**src/rtl/pdm_demod_pkg.sv**
```systemverilog
// rtl/pdm_demod_pkg.sv - shared constants, state encoding and log2 helper for the PDM receiver
package pdm_demod_pkg;

    localparam int CIC_ORDER = 3;

    typedef enum logic [1:0] {
        ST_IDLE   = 2'd0,
        ST_WARMUP = 2'd1,
        ST_RUN    = 2'd2
    } pdm_demod_state_t;

    function automatic int log2_ceil(input int value);
        int result;
        result = 0;
        for (int i = 0; i < 31; i++) begin
            if ((1 << i) < value) result = i + 1;
        end
        return result;
    endfunction

endpackage

```
**src/rtl/pdm_cic_decim.sv**
```systemverilog
// rtl/pdm_cic_decim.sv - 3-stage CIC decimator: integrators, decimation counter, combs, scale and clamp
module pdm_cic_decim
    import pdm_demod_pkg::*;
#(
    parameter int NBITS = 10,
    parameter int DECIM = 64
) (
    input  logic             i_clk,
    input  logic             i_rst,
    input  logic             i_clr,
    input  logic             i_tick,
    input  logic             i_bit,
    output logic [NBITS-1:0] o_result,
    output logic             o_result_valid
);

    localparam int LOG2D = log2_ceil(DECIM);
    localparam int W     = CIC_ORDER * LOG2D + 1;
    localparam int SHIFT = W - 1 - NBITS;
    localparam int SHR   = (SHIFT > 0) ? SHIFT : 0;
    localparam int SHL   = (SHIFT < 0) ? -SHIFT : 0;
    localparam int WW    = W + NBITS;
    localparam logic [WW-1:0] MAXV = WW'((1 << NBITS) - 1);

    logic [W-1:0]     r_integ    [CIC_ORDER];
    logic [W-1:0]     r_comb_dly [CIC_ORDER];
    logic [LOG2D-1:0] r_dec;
    logic [NBITS-1:0] r_result;
    logic             r_result_valid;

    logic [W-1:0]     w_integ_next [CIC_ORDER];
    logic [W-1:0]     w_comb       [CIC_ORDER];
    logic [WW-1:0]    w_wide;
    logic [NBITS-1:0] w_scaled;

    // Integrators chain without pipeline delay so each tick is a textbook cascade update.
    always_comb begin
        w_integ_next[0] = r_integ[0] + W'(i_bit);
        for (int k = 1; k < CIC_ORDER; k++) begin
            w_integ_next[k] = r_integ[k] + w_integ_next[k-1];
        end
        w_comb[0] = w_integ_next[CIC_ORDER-1] - r_comb_dly[0];
        for (int k = 1; k < CIC_ORDER; k++) begin
            w_comb[k] = w_comb[k-1] - r_comb_dly[k];
        end
        w_wide   = (WW'(w_comb[CIC_ORDER-1]) << SHL) >> SHR;
        w_scaled = (w_wide > MAXV) ? '1 : w_wide[NBITS-1:0];
    end

    always_ff @(posedge i_clk or posedge i_rst) begin
        if (i_rst) begin
            for (int k = 0; k < CIC_ORDER; k++) begin
                r_integ[k]    <= '0;
                r_comb_dly[k] <= '0;
            end
            r_dec          <= '0;
            r_result       <= '0;
            r_result_valid <= 1'b0;
        end else if (i_clr) begin
            for (int k = 0; k < CIC_ORDER; k++) begin
                r_integ[k]    <= '0;
                r_comb_dly[k] <= '0;
            end
            r_dec          <= '0;
            r_result_valid <= 1'b0;
        end else begin
            r_result_valid <= 1'b0;
            if (i_tick) begin
                for (int k = 0; k < CIC_ORDER; k++) begin
                    r_integ[k] <= w_integ_next[k];
                end
                if (r_dec == LOG2D'(DECIM - 1)) begin
                    r_dec         <= '0;
                    r_comb_dly[0] <= w_integ_next[CIC_ORDER-1];
                    for (int k = 1; k < CIC_ORDER; k++) begin
                        r_comb_dly[k] <= w_comb[k-1];
                    end
                    r_result       <= w_scaled;
                    r_result_valid <= 1'b1;
                end else begin
                    r_dec <= r_dec + 1'b1;
                end
            end
        end
    end

    assign o_result       = r_result;
    assign o_result_valid = r_result_valid;

endmodule

```
**src/rtl/pdm_demod.sv**
```systemverilog
// rtl/pdm_demod.sv - PDM mic receiver: m_clk divider, input sync, warmup FSM, CIC decimation to PCM
// Optional peak tracker enabled by defining PDM_DEMOD_PEAK_EN.
module pdm_demod
    import pdm_demod_pkg::*;
#(
    parameter int NBITS   = 10,
    parameter int CLK_DIV = 40,
    parameter int DECIM   = 64
) (
    input  logic             i_clk,
    input  logic             i_rst,
    input  logic             i_en,
    input  logic             i_m_data,
`ifdef PDM_DEMOD_PEAK_EN
    input  logic             i_peak_clr,
    output logic [NBITS-1:0] o_peak,
`endif
    output logic             o_m_clk,
    output logic             o_m_lrsel,
    output logic [NBITS-1:0] o_out,
    output logic             o_out_valid
);

    localparam int DIV_W = log2_ceil(CLK_DIV);
    localparam int HALF  = CLK_DIV / 2;

    pdm_demod_state_t r_state;
    logic [DIV_W-1:0] r_div;
    logic             r_m_clk;
    logic [1:0]       r_sync;
    logic [1:0]       r_discard;
    logic [NBITS-1:0] r_out;
    logic             r_out_valid;

    logic [DIV_W-1:0] w_div_next;
    logic             w_tick;
    logic             w_clr;
    logic [NBITS-1:0] w_result;
    logic             w_result_valid;

    assign w_div_next = (r_div == DIV_W'(CLK_DIV - 1)) ? '0 : r_div + 1'b1;
    // Last high cycle of m_clk: data has been stable for half a period when it is captured.
    assign w_tick     = (r_state != ST_IDLE) && (r_div == DIV_W'(HALF - 1));
    assign w_clr      = (r_state == ST_IDLE) || !i_en;

    pdm_cic_decim #(
        .NBITS (NBITS),
        .DECIM (DECIM)
    ) u_cic (
        .i_clk          (i_clk),
        .i_rst          (i_rst),
        .i_clr          (w_clr),
        .i_tick         (w_tick),
        .i_bit          (r_sync[1]),
        .o_result       (w_result),
        .o_result_valid (w_result_valid)
    );

    always_ff @(posedge i_clk or posedge i_rst) begin
        if (i_rst) begin
            r_state     <= ST_WARMUP;
            r_div       <= '0;
            r_m_clk     <= 1'b0;
            r_sync      <= '0;
            r_discard   <= '0;
            r_out       <= '0;
            r_out_valid <= 1'b0;
        end else begin
            r_sync      <= {r_sync[0], i_m_data};
            r_out_valid <= 1'b0;
            if (!i_en) begin
                r_state   <= ST_IDLE;
                r_div     <= '0;
                r_m_clk   <= 1'b0;
                r_discard <= '0;
            end else begin
                if (r_state != ST_IDLE) begin
                    r_div   <= w_div_next;
                    r_m_clk <= (w_div_next < DIV_W'(HALF));
                end
                case (r_state)
                    ST_IDLE: begin
                        r_state <= ST_WARMUP;
                        r_div   <= '0;
                        r_m_clk <= 1'b1;
                    end
                    ST_WARMUP: begin
                        if (w_result_valid) begin
                            if (r_discard == 2'd2) r_state <= ST_RUN;
                            else                   r_discard <= r_discard + 2'd1;
                        end
                    end
                    ST_RUN: begin
                        if (w_result_valid) begin
                            r_out       <= w_result;
                            r_out_valid <= 1'b1;
                        end
                    end
                    default: r_state <= ST_IDLE;
                endcase
            end
        end
    end

`ifdef PDM_DEMOD_PEAK_EN
    logic [NBITS-1:0] r_peak;

    always_ff @(posedge i_clk or posedge i_rst) begin
        if (i_rst) begin
            r_peak <= '0;
        end else if (i_peak_clr) begin
            r_peak <= r_out_valid ? r_out : '0;
        end else if (r_out_valid && (r_out > r_peak)) begin
            r_peak <= r_out;
        end
    end

    assign o_peak = r_peak;
`endif

    assign o_m_clk     = r_m_clk;
    assign o_m_lrsel   = 1'b0;
    assign o_out       = r_out;
    assign o_out_valid = r_out_valid;

endmodule

```
**config.mk**
```make
export PLATFORM = ihp-sg13g2
export DESIGN_NAME = pdm_demod
export DESIGN_NICKNAME = d
export VERILOG_FILES = /design/src/rtl/pdm_demod_pkg.sv /design/src/rtl/pdm_cic_decim.sv /design/src/rtl/pdm_demod.sv
export SDC_FILE = /design/constraint.sdc
export NUM_CORES = 1
export LEC_CHECK = 0
export CAP_MARGIN = 20
export CORE_ASPECT_RATIO = 1.75
export CORE_UTILIZATION = 55
export DETAILED_ROUTE_END_ITERATION = 12
export DONT_BUFFER_PORTS = 1
export PLACE_DENSITY = 0.72
export SETUP_SLACK_MARGIN = 0.05
export SLEW_MARGIN = 20
export SYNTH_ARGS = -nofsm -noshare
export SYNTH_HDL_FRONTEND = slang
export SYNTH_SLANG_ARGS = --single-unit
```
**constraint.sdc**
```tcl
create_clock -name i_clk -period 9.2 [get_ports i_clk]
set_input_delay 0.92 -clock i_clk [delete_from_list [all_inputs] [get_ports i_clk]]
set_output_delay 0.92 -clock i_clk [all_outputs]
set_load 0.005 [all_outputs]
```
-- Yosys cells after proc, flatten, opt, wreduce, memory -nomap -nowiden
Cells that the tools add are included.
- register bits: 155
- bits of input ports: 4
- output and inout port bits: 13
- logic and storage cells: 83
- add/subtract/negate cells: 9
- magnitude comparators: 2
- eq/ne operators: 13
- muxes and demuxes: 30
- bitwise operators: 1
- reductions and logical operators: 12
- operator list (cell ; number):
    57-bit two-way mux ; 5
    19-bit subtractor ; 3
    6-bit two-way mux ; 7
    19-bit adder ; 2
    19-bit by 1-bit adder with 19-bit output ; 1
    2-bit two-way mux ; 7
    6-bit by 1-bit adder with 6-bit output (second input constant) ; 2
    6-bit == test (second input constant) ; 2
    3-bit AND reduction ; 4
    11-bit by 10-bit > comparator with 1-bit output (second input constant) ; 1
    10-bit two-way mux ; 1
    1-bit two-way mux ; 9
    6-bit by 5-bit == test with 1-bit output (second input constant) ; 1
    6-bit by 5-bit less-than comparator with 1-bit output (second input constant) ; 1
    2-bit one-hot mux with 3 select lines ; 1
    2-bit nonzero test ; 3
    2-bit == test (second input constant) ; 2
    2-bit by 1-bit != test with 1-bit output (second input constant) ; 2
    2-bit != test (second input constant) ; 2
    3-bit by 1-bit != test with 1-bit output (second input constant) ; 1
    3-bit by 2-bit != test with 1-bit output (second input constant) ; 1
    3-bit != test (second input constant) ; 1
    2-bit by 1-bit adder with 2-bit output (second input constant) ; 1
    2-bit by 1-bit == test with 1-bit output (second input constant) ; 1
    other kinds (6) ; 6

-- Longest topological paths before layout
Gate-level depths: netlist (run 1).
- depth after elaboration: 8
- mapped depth: 43
- depth with buffers taken out: 27

-- Hierarchy
From an unflattened synthesis (run 1), not the netlist that was laid out.
- cells, all modules: 2098
- area total of the unflattened synthesis: 26795.7 µm²
- by module, submodules not included (module ; instances ; cells an instance ; area an instance (µm²) ; seq. area each (µm²)):
    pdm_cic_decim ; 1 ; 2010 ; 24941.5 ; 6417.5
    pdm_demod ; 1 ; 88 ; 1854.3 ; 1175.7

-- Least setup slack after synthesis (run 1)
Ideal clock, no wire load.
- path type: register to register
- start point: reg r_sync[1]
- end point: reg u_cic.r_result[0] (netlist: u_cic.o_result[0])
- library setup time: 127 ps
- data arrival time: 4544 ps
- data required time: 9073 ps
- path slack: 4529 ps
- stages on the path, launching flop included: 42
- path buffers: 14
- clock period less this slack: 4671 ps
- cell sequence: dfrbpq_1 > buf_8 > nand3_1 > buf_2 > a21o_1 > buf_2 > nand4_1 > buf_4 > o21ai_1 > buf_2 > nand4_1 > buf_4 > nand3_1 > buf_4 > and4_1 > nand4_1 > and4_1 > buf_4 > [... 6 more ...] > nand3_1 > buf_4 > a221oi_1 > nor2_2 > a221oi_1 > or4_1 > buf_8 > a221oi_1 > nor4_2 > xor2_1 > o21ai_1 > o21ai_1 > a22oi_1 > nor3_1 > o21ai_1 > xnor2_1 > buf_8 > a22oi_1
- cells in the longest elaborated chain, start to end: 8
- RTL lines (item ; RTL line ; RTL):
    start: declaration ; pdm_demod.sv:30 ; logic [1:0] r_sync;
    start signal: assignment ; pdm_demod.sv:69 ; r_sync <= {r_sync[0], i_m_data};
    19-bit by 1-bit adder with 19-bit output * ; pdm_cic_decim.sv:38 ; w_integ_next[0] = r_integ[0] + W'(i_bit);
    19-bit adder * (2 in series) ; pdm_cic_decim.sv:40 ; w_integ_next[k] = r_integ[k] + w_integ_next[k-1];
    19-bit subtractor * ; pdm_cic_decim.sv:42 ; w_comb[0] = w_integ_next[CIC_ORDER-1] - r_comb_dly[0];
    19-bit subtractor * (2 in series) ; pdm_cic_decim.sv:44 ; w_comb[k] = w_comb[k-1] - r_comb_dly[k];
    11-bit by 10-bit > comparator with 1-bit output ; pdm_cic_decim.sv:47 ; w_scaled = (w_wide > MAXV) ? '1 : w_wide[NBITS-1:0];
    10-bit two-way mux * ; pdm_cic_decim.sv:47 ;
    end signal: assignment ; pdm_cic_decim.sv:78 ; r_result <= w_scaled;
    end: declaration ; pdm_cic_decim.sv:28 ; logic [NBITS-1:0] r_result;
Every way passes the cells marked *; elsewhere a longest branch is shown, timed or not.
A chain may end at the register's enable or synchronous reset.

-- Final worst setup path (run 1)
- start point: reg u_cic.r_integ[19] (netlist name)
- end point: reg u_cic.r_result[7] (netlist: u_cic.o_result[7])
- cells in the longest elaborated chain, start to end: 7
- RTL lines (item ; RTL line ; RTL):
    start: declaration ; pdm_cic_decim.sv:25 ; logic [W-1:0] r_integ [CIC_ORDER];
    start signal: indexed assignment ; pdm_cic_decim.sv:70 ; r_integ[k] <= w_integ_next[k];
    19-bit adder * (2 in series) ; pdm_cic_decim.sv:40 ;
    19-bit subtractor * ; pdm_cic_decim.sv:42 ;
    19-bit subtractor * (2 in series) ; pdm_cic_decim.sv:44 ;
    11-bit by 10-bit > comparator with 1-bit output ; pdm_cic_decim.sv:47 ;
    10-bit two-way mux * ; pdm_cic_decim.sv:47 ;
Marks and branches as above.

==> flow_summary.yaml, run 1 <==
logic_synthesis:
  synthTopCellsByArea: "dfrbpq_1, o21ai_1, xnor2_1"
  synth_area_leader_cell: "dfrbpq_1"
  ys_ff_latch: 155
  yosysWarnings: 1
  seq_area_frac_synth_pct: 32.0
  avgSynthCellArea_um2: 13.3
  ys_types: 40
  syn-num-nets: 1784
  synth_cells: 1780
  yosysTopAreaCellShare_pct: 32.0
  synth_area_um2: 23700
detailed_routing:
  drc: 0
  drt-wirelength-per-cell_um: 25.3
  ant_nets: 0
  wl_um: 42700
  drt-vias-per-instance: 7.06
  firstDrtPassIters: 5
  drt_iter0_markers: 883
  vias: 11900
cells_and_area:
  fillCellCount: 2388
  fin_nets: 1687
  postLayoutCellArea_um2: 23600
  antennaDiodeCount: 0
  ff_latch_area_um2: 7590
  layout_common_cells: "o21ai_1, nand2_1, dfrbpq_1"
  layout_commonest_cell: "o21ai_1"
  multi_input_area_um2: 13200
  syn_to_final_growth_pct: -0.802
  layout.cells.non_filler: 1686
  drive_gt1_share_pct: 4.39
timing:
  fin_crit_ns: 6.37
  whs_ns: 0.209
  maxClockFrequency_mhz: 157
  tightest_slew_ns: 0.506
  fin_setup_tns_ns: 0
  finalMaxSlewViolations: 0
  period_share_pct: 69.3
  fin_skew_ns: 0.0138
  hold_viol_final: 0
  finalSetupViolations: 0
  rsz0062_at_grt: "no"
  slew_headroom_pct: 79.8
  drv_fanout: 1
die:
  start_util_pct: 55.8
  rows: 72
  nWellTaps: 0
  ios: 17
  coreArea_um2: 42600
  die_y_um: 310
  die_width_um: 192
  die-area_um2: 59500
clocking:
  ctsRootBufferMaster: "buf_8"
  cts_buffers: 49
  post_cts.repair.setup_buffers: 0
  cts_resized: 0
  hold_buffers: 0
  cts_tree: "built"
  clock_latency_ns: 0.38
  cts_sinks: 155
  cts_max_level: 5
  clk_pin_slew_ns: 0.03
  cts.path.max_buffers: 3
worst_setup_path:
  end_kind: "flip-flop"
  cp_slowest_cell: "nand4_1"
  rr_startpoint: "u_cic.r_integ[19]"
  worstSetupPathType: "flip-flop to flip-flop"
  cp_common_cell: "o21ai_1"
  r2r_slack_ns: 2.83
  crit_family: "compound AO/OA/AOI/OAI gates"
  crit_start: "u_cic.r_integ[19]"
  required_ns: 9.44
  crit_arrival_ns: 6.62
  crit_fanout: 8
  crit_buf_inv: 3
  setup.worst_path.start_class: "flip-flop"
  max_stage_delay_ns: 0.41
global_routing:
  grt_max_degree: 17
  antenna_found_initial: 0
  gr-max-usage-layer: "Metal2"
  grtUsageTotal_pct: 9.54
  grtUsagemetal4_pct: 0.906
  grt_overflow: 0
  grt_util_metal3_pct: 11.6
  grt_pass1_wl_um: 68800
  grt_pass1_vias: 11000
  metal2_usage_pct: 27.3
power_and_ir_drop:
  switching_share_pct: 15.3
  p_comb_share_pct: 1.4
  p_leak_nw: 1310
  power_frac_clock_pct: 44.9
  peakVddDrop_mv: 1.79
  seq_power_share_pct: 53.7
  p_per_area_nw_per_um2: 71.7
  switchingPower_mw: 0.259
  internal_power_mw: 1.43
place:
  hpwlAfterDp_um: 33000
  gp_congestion: 0.523
  io_buffers: 0
  place_area_um2: 22000
  dp.cells: 1632
outcome:
  status: "finished with violations"
  violations: "max-fanout violations"
min_path:
  worstHoldStart: "r_sync[0]"
  hold_class: "flip-flop to flip-flop"
flow_run:
  max-cap-violations: 0
## worst paths after layout
| path | end | cells after the start |
|---|---|---|
| setup / recovery | u_cic.o_result[7] | 30 |
| hold / removal | r_sync[1] | 0 |
| setup reg to reg | u_cic.o_result[7] | 30 |
| hold reg to reg | r_sync[1] | 0 |
| max in group asynchronous | u_cic.r_integ[10] | 6 |
| min in group asynchronous | r_discard[0] | 1 |
## power groups by stage
stage                     logic [mW]  clock network, mW  registers (mW)
after floorplan               0.0159                  0           0.920
after global routing          0.0261              0.797           0.907
after CTS                     0.0238              0.765           0.907
after global placement        0.0234                  0           0.915
final                         0.0232              0.758           0.907
after detailed placement      0.0237                  0           0.915
## cell usage after synthesis, drive strengths merged
cell / count
a21o: 39
a21oi: 101
a221oi: 48
a22oi: 59
and2: 49
and3: 19
and4: 20
buf: 250
dfrbpq: 155
inv: 90
mux2: 6
nand2: 181
nand2b: 21
nand3: 67
nand3b: 9
nand4: 31
nor2: 103
nor2b: 15
nor3: 43
nor4: 20
o21ai: 221
or2: 33
or3: 18
or4: 11
tielo: 1
xnor2: 123
xor2: 47
## per-stage QoR
stage	utilization, %	total power, mW	setup WS, ns
after global routing	55.3	1.73	2.11
after detailed placement	51.7	0.938	2.94
after CTS	55.3	1.70	2.90
final	55.3	1.69	2.83
after global placement	51.7	0.938	3.17
after floorplan	-	0.936	4.53
## routing by layer
layer   up-vias  routed length, um
Metal5        -                  0
Metal2     5469              24900
Metal3      459              14600
Metal4        2               3260
Metal1     5967                  -
## cell families after synthesis
kind of cell              share of synthesized area [%]
AOI/OAI and AO/OA                                  20.1
other                                            0.0306
and+or+nand+nor                                    24.6
buffers and inverters                              12.4
muxes                                             0.459
xor gates and xnor gates                           10.4
DFF                                                32.0
## final cells by class
type                    count  share of cell area [%]
clock inverters             5                   0.116
tie cells                   1                  0.0308
inverters                  90                    2.10
clock buffers              49                    6.39
flip-flops and latches    155                    32.2
multi-input cells        1284                    56.0
repair buffers            102                    3.14
## state kept, by name (all words and copies together), names as in the netlist
register / cells
u_cic.r_comb_dly: 57
u_cic.r_integ: 57
o_out: 10
u_cic.o_result: 10
r_div: 6
u_cic.r_dec: 6
r_discard: 2
r_state: 2
r_sync: 2
o_m_clk: 1
o_out_valid: 1
u_cic.o_result_valid: 1
Power figures use the tool's default switching activity.
==> inputs of run 2 (changes only) <==
--- a/config.mk
+++ b/config.mk
@@ -10,7 +10,7 @@
 export CORE_UTILIZATION = 55
 export DETAILED_ROUTE_END_ITERATION = 12
 export DONT_BUFFER_PORTS = 1
-export PLACE_DENSITY = 0.72
+export PLACE_DENSITY = 0.75
 export SETUP_SLACK_MARGIN = 0.05
 export SLEW_MARGIN = 20
 export SYNTH_ARGS = -nofsm -noshare
==> constraint.sdc (replaced) <==
create_clock -name i_clk -period 5.75 [get_ports i_clk]
set_input_delay 0.575 -clock i_clk [delete_from_list [all_inputs] [get_ports i_clk]]
set_output_delay 0.575 -clock i_clk [all_outputs]
set_load 0.005 [all_outputs]
==> run 2 against run 1 <==
Net effect:
- the run still ends with max-fanout violations unresolved
- clock skew decreased by 0.0032 ns
- core utilization increased by 1.9 points
- first-iteration DRC count increased by 4.9%
- global-route usage increased by 0.21 points
- sequential cell count unchanged
- largest cell class unchanged
==> flow_summary.yaml, run 2 (synthesized netlist as in run 1, its figures left out) <==
detailed_routing:
  metal3_length_um: 14900
  wl_metal4_um: 4650
  drt-vias-per-instance: 7.01
  route.layer.metal2.wl_um: 24900
  vias: 12500
  drt-wirelength-per-cell_um: 25.0
  drc: 0
  ant_nets: 0
  drt_iter0_markers: 926
  wl_um: 44400
  firstDrtPassIters: 4
die:
  nWellTaps: 0
  ios: 17
  start_util_pct: 55.8
  die-area_um2: 59500
  coreArea_um2: 42600
  die_y_um: 310
  rows: 72
  die_width_um: 192
clocking:
  cts_buffers: 49
  cts_sinks: 155
  clock_latency_ns: 0.38
  cts_tree: "built"
  cts.path.max_buffers: 3
  ctsRootBufferMaster: "buf_8"
  cts_max_level: 5
  clk_pin_slew_ns: 0.03
worst_setup_path:
  critPathCapture: "u_cic.o_result[2]"
  required_ns: 5.99
  crit_start: "u_cic.r_integ[38]"
  reg2reg_depth: 32
  max_stage_delay_ns: 0.30
  end_kind: "flip-flop"
  crit_fanout: 8
  cp_common_cell: "xnor2_1"
  cp_slowest_cell: "or4_1"
  worst_r2r_endpoint: "u_cic.o_result[2]"
  worstSetupPathType: "flip-flop to flip-flop"
  r2r_slack_ns: 0.35
  setup.worst_path.start_class: "flip-flop"
  crit_arrival_ns: 5.64
  rr_startpoint: "u_cic.r_integ[38]"
outcome:
  status: "finished with violations"
  violations: "max-fanout violations"
timing:
  maxClockFrequency_mhz: 185
  drv_fanout: 1
  period_share_pct: 93.8
  fin_crit_ns: 5.40
  finalSetupViolations: 0
  finalMaxSlewViolations: 0
  fin_skew_ns: 0.0105
  slew_headroom_pct: 79.4
  hold_viol_final: 0
  tightest_slew_ns: 0.516
global_routing:
  grt_pass1_wl_um: 69700
  grtUsageTotal_pct: 9.75
  grt_overflow: 0
  grt_max_degree: 17
  grt_pass1_vias: 11000
  antenna_found_initial: 0
place:
  gp_congestion: 0.509
  io_buffers: 0
  hpwlAfterDp_um: 34000
  place_area_um2: 22200
cells_and_area:
  syn_to_final_growth_pct: 2.64
  drive_gt1_share_pct: 6.25
  reg_top3: "u_cic.r_comb_dly (57), u_cic.r_integ (57)"
  layout_commonest_cell: "o21ai_1"
  layout_common_cells: "o21ai_1, nand2_1, buf_1"
  fillCellCount: 2368
  antennaDiodeCount: 0
  ff_latch_area_um2: 7590
  postLayoutCellArea_um2: 24400
  multi_input_area_um2: 13200
  fin_nets: 1777
power_and_ir_drop:
  p_leak_nw: 1270
  seq_power_share_pct: 53.6
  switching_share_pct: 15.6
  power_frac_clock_pct: 45.1
  peakVddDrop_mv: 4.85
  power_mw: 2.71
  p_per_area_nw_per_um2: 111
  p_comb_share_pct: 1.4
  switchingPower_mw: 0.423
  internal_power_mw: 2.29
min_path:
  hold_class: "flip-flop to flip-flop"
flow_run:
  max-cap-violations: 0
==> run 2: cell count changes in the layout (fill, tap and decap cells not counted), moves of 3 or more <==
| cell | delta |
|---|---|
| buf_2 | +19 |
| buf_4 | +3 |
| buf_1 | +65 |
| a21oi_2 | +4 |
| a21oi_1 | -4 |
| buf_8 | +3 |
==> run 2: power groups by stage <==
stage / registers [mW] / clock network (mW) / logic, mW
floorplan: 1.47 / 0 / 0.0253
global placement: 1.46 / 0 / 0.0364
detailed placement: 1.46 / 0 / 0.0368
CTS: 1.45 / 1.23 / 0.0371
global route: 1.45 / 1.28 / 0.0418
finish: 1.45 / 1.22 / 0.0373
==> run 2: cell type report <==
type / instances / share of cell area [%]
Clock buffer: 49 / 6.17
Clock inverter: 5 / 0.112
Inverter: 90 / 2.03
Multi-Input combinational cell: 1284 / 54.4
Sequential cell: 155 / 31.2
Tie cell: 1 / 0.0298
Timing Repair Buffer: 192 / 6.15
==> run 2: timing repair <==
action                                  in CTS  in global routing
hold buffers                                 0                  0
endpoints found under the hold margin        0                  0
setup buffers                                0                 65
resized for setup                            0                 18
endpoints found under the setup margin       0                 10
==> run 2: worst max-delay path, delay by kind of cell (launching register included) <==
kind            cells  cell delay, ns
flops               1            0.27
buf+inv             5            0.60
xor+xnor            4            0.63
simple gates       12            2.13
compound gates     11            1.60
==> run 2: through the flow <==
stage | setup TNS, ns | hold WS (ns) | setup slack, ns | instances | utilization, %
6_report | 0 | 0.192 | 0.355 | 1776 | 57.2
4_1_cts | 0 | 0.192 | 0.0722 | 1711 | 55.8
5_1_grt | -0.00222 | 0.185 | -0.00132 | 1776 | 57.2
3_3_place_gp | 0 | 0.189 | 0.183 | 1657 | 52.2
2_1_floorplan | 0 | 0.184 | 1.08 | 1780 | -
3_5_place_dp | 0 | 0.186 | 0.0985 | 1657 | 52.2
==> run 2: worst min-delay path by stage <==
stage / startpoint / to / slack, ns / depth (start not counted)
floorplan: r_sync[0] / r_sync[1] / 0.18 / 0
CTS: i_m_data / r_sync[0] / 0.19 / 0
detailed placement: r_sync[0] / r_sync[1] / 0.19 / 0
global route: i_m_data / r_sync[0] / 0.19 / 0
finish: r_sync[0] / r_sync[1] / 0.19 / 0
global placement: r_sync[0] / r_sync[1] / 0.19 / 0
==> run 2: layer usage <==
| metal | vias up | GRT usage (%) | part of all wire [%] |
|---|---|---|---|
| Metal5 | - | 0 | 0.020 |
| Metal4 | 4 | 1.54 | 10 |
| Metal3 | 639 | 11.5 | 33 |
| Metal2 | 5670 | 27.7 | 56 |
| Metal1 | 6143 | - | - |
==> inputs of run 3 (changes only) <==
--- a/config.mk
+++ b/config.mk
@@ -5,12 +5,13 @@
 export SDC_FILE = /design/constraint.sdc
 export NUM_CORES = 1
 export LEC_CHECK = 0
-export CAP_MARGIN = 20
+export CAP_MARGIN = 40
 export CORE_ASPECT_RATIO = 1.75
 export CORE_UTILIZATION = 55
 export DETAILED_ROUTE_END_ITERATION = 12
 export DONT_BUFFER_PORTS = 1
 export PLACE_DENSITY = 0.75
+export REMOVE_ABC_BUFFERS = 1
 export SETUP_SLACK_MARGIN = 0.05
 export SLEW_MARGIN = 20
 export SYNTH_ARGS = -nofsm -noshare
==> run 3 against run 2 <==
Net effect:
- maximum frequency increased by 1.6%
- the run still ends with max-fanout violations unresolved
- global-route usage fell by 0.84 points
- largest cell class unchanged
- cell count decreased by 0.73%
- first-iteration DRC count decreased by 6.2%
- clock-buffer cell count stayed put
==> flow_summary.yaml, run 3 (synthesized netlist as in run 1, its figures left out) <==
outcome:
  status: "finished with violations"
  violations: "max-fanout violations"
cells_and_area:
  reg_top3: "u_cic.r_comb_dly (57), u_cic.r_integ (57)"
  postLayoutCellArea_um2: 24200
  layout_commonest_cell: "o21ai_1"
  layout_common_cells: "o21ai_1, nand2_1, buf_1"
  drive_gt1_share_pct: 5.84
  fin_nets: 1764
  antennaDiodeCount: 0
  syn_to_final_growth_pct: 2.07
  final_util_pct: 56.9
global_routing:
  grt_pass1_wl_um: 65700
  grt_pass1_vias: 10900
  grtUsageTotal_pct: 8.91
  antenna_found_initial: 0
  grt_max_degree: 17
  grt_overflow: 0
detailed_routing:
  metal3_length_um: 14900
  drt-wirelength-per-cell_um: 23.1
  ant_nets: 0
  drc: 0
  wl_metal4_um: 2170
  vias: 12000
  firstDrtPassIters: 5
  route.layer.metal2.wl_um: 23600
  drt_iter0_markers: 869
  drt-vias-per-instance: 6.79
  wl_um: 40700
die:
  coreArea_um2: 42600
  start_util_pct: 55.8
  rows: 72
  die-area_um2: 59500
  die_width_um: 192
  die_y_um: 310
  ios: 17
  nWellTaps: 0
power_and_ir_drop:
  p_per_area_nw_per_um2: 111
  switching_share_pct: 15.2
  internal_power_mw: 2.29
  seq_power_share_pct: 53.8
  switchingPower_mw: 0.411
  power_frac_clock_pct: 44.8
  p_comb_share_pct: 1.4
  peakVddDrop_mv: 2.88
  p_leak_nw: 1280
timing:
  fin_skew_ns: 0.00872
  finalSetupViolations: 0
  fin_setup_tns_ns: 0
  hold_viol_final: 0
  tightest_slew_ns: 0.481
  fin_crit_ns: 5.31
  finalMaxSlewViolations: 0
  maxClockFrequency_mhz: 188
  drv_fanout: 1
  period_share_pct: 92.3
  slew_headroom_pct: 80.8
clocking:
  ctsRootBufferMaster: "buf_8"
  cts_buffers: 49
  cts.path.max_buffers: 3
  clock_latency_ns: 0.38
  cts_tree: "built"
  cts_sinks: 155
  cts_max_level: 5
  clk_pin_slew_ns: 0.03
worst_setup_path:
  cp_slowest_cell: "a221oi_1"
  required_ns: 6.00
  setup.worst_path.start_class: "flip-flop"
  crit_arrival_ns: 5.55
  crit_fanout: 8
  reg2reg_depth: 34
  path_depth: 34
  max_stage_delay_ns: 0.26
  crit_family: "simple AND/OR/NAND/NOR gates"
  crit_buf_inv: 7
  end_kind: "flip-flop"
  worstSetupPathType: "flip-flop to flip-flop"
flow_run:
  max-cap-violations: 0
min_path:
  hold_path_depth: 0
  hold_class: "flip-flop to flip-flop"
place:
  hpwlAfterDp_um: 30500
  gp_congestion: 0.486
  place_area_um2: 22100
  io_buffers: 0
[run 3: changes by cell type in the layout (fill, tap and decap cells not counted), moves of 2 or more]
cell,change
buf_8,-3
buf_4,+4
nand2_1,+2
buf_1,-7
nand2_2,-2
buf_2,-7
[run 3: path summary, 6_finish.rpt]
kind                           start  slack (ns)                  end
max                        r_sync[1]        0.44    u_cic.o_result[0]
min                        r_sync[0]        0.19            r_sync[1]
max reg2reg                r_sync[1]        0.44    u_cic.o_result[0]
min reg2reg                r_sync[0]        0.19            r_sync[1]
max in group asynchronous      i_rst        4.06    u_cic.r_integ[52]
min in group asynchronous      i_rst        0.44  u_cic.r_comb_dly[1]
[run 3: layout make-up]
cell class	instances	area, um2
repair buffers	179	1370
clock buffers	49	1500
flip-flops and latches	155	7590
tie cells	1	7.26
inverters	90	494
fillers	2358	18400
clock inverters	5	27.2
multi-input cells	1284	13200
[run 3: metal layers]
metal | global-route usage [%] | share of wire, % | vias up
Metal3 | 11.6 | 37 | 426
Metal5 | 0 | 0.11 | -
Metal4 | 0.246 | 5.3 | 4
Metal2 | 25.1 | 58 | 5432
Metal1 | - | - | 6114
[run 3: what timing repair did]
item / 4_1_cts / 5_1_grt
setup buffers: 0 / 63
endpoints found under the setup margin: 0 / 10
hold buffers: 0 / 0
endpoints found under the hold margin: 0 / 0
resized for setup: 0 / 14
[run 3: worst reg2reg max path, delay by kind of cell (launching register included)]
family	cells	stage delay (ns)
AO/OA/AOI/OAI	10	1.35
XOR/XNOR	4	0.55
buffers and inverters	7	0.95
flip-flops	1	0.25
multiplexers	1	0.13
AND/OR/NAND/NOR	12	1.93
[run 3: power by group through the flow]
stage / clock (mW) / combinational (mW) / sequential, mW
after detailed placement: 0 / 0.0373 / 1.46
after global routing: 1.27 / 0.0422 / 1.45
after global placement: 0 / 0.0372 / 1.46
after CTS: 1.22 / 0.0377 / 1.45
final: 1.21 / 0.0378 / 1.45
after floorplan: 0 / 0.0203 / 1.47
[run 3: stage by stage]
stage               setup slack (ns)  cells  power, mW  hold slack [ns]
floorplan                      0.441   1530       1.49            0.184
finish                         0.442   1763       2.70            0.193
CTS                            0.160   1700       2.71            0.191
detailed placement             0.192   1646       1.50            0.187
global placement               0.287   1646       1.50            0.187
global route                -0.00189   1763       2.77            0.169
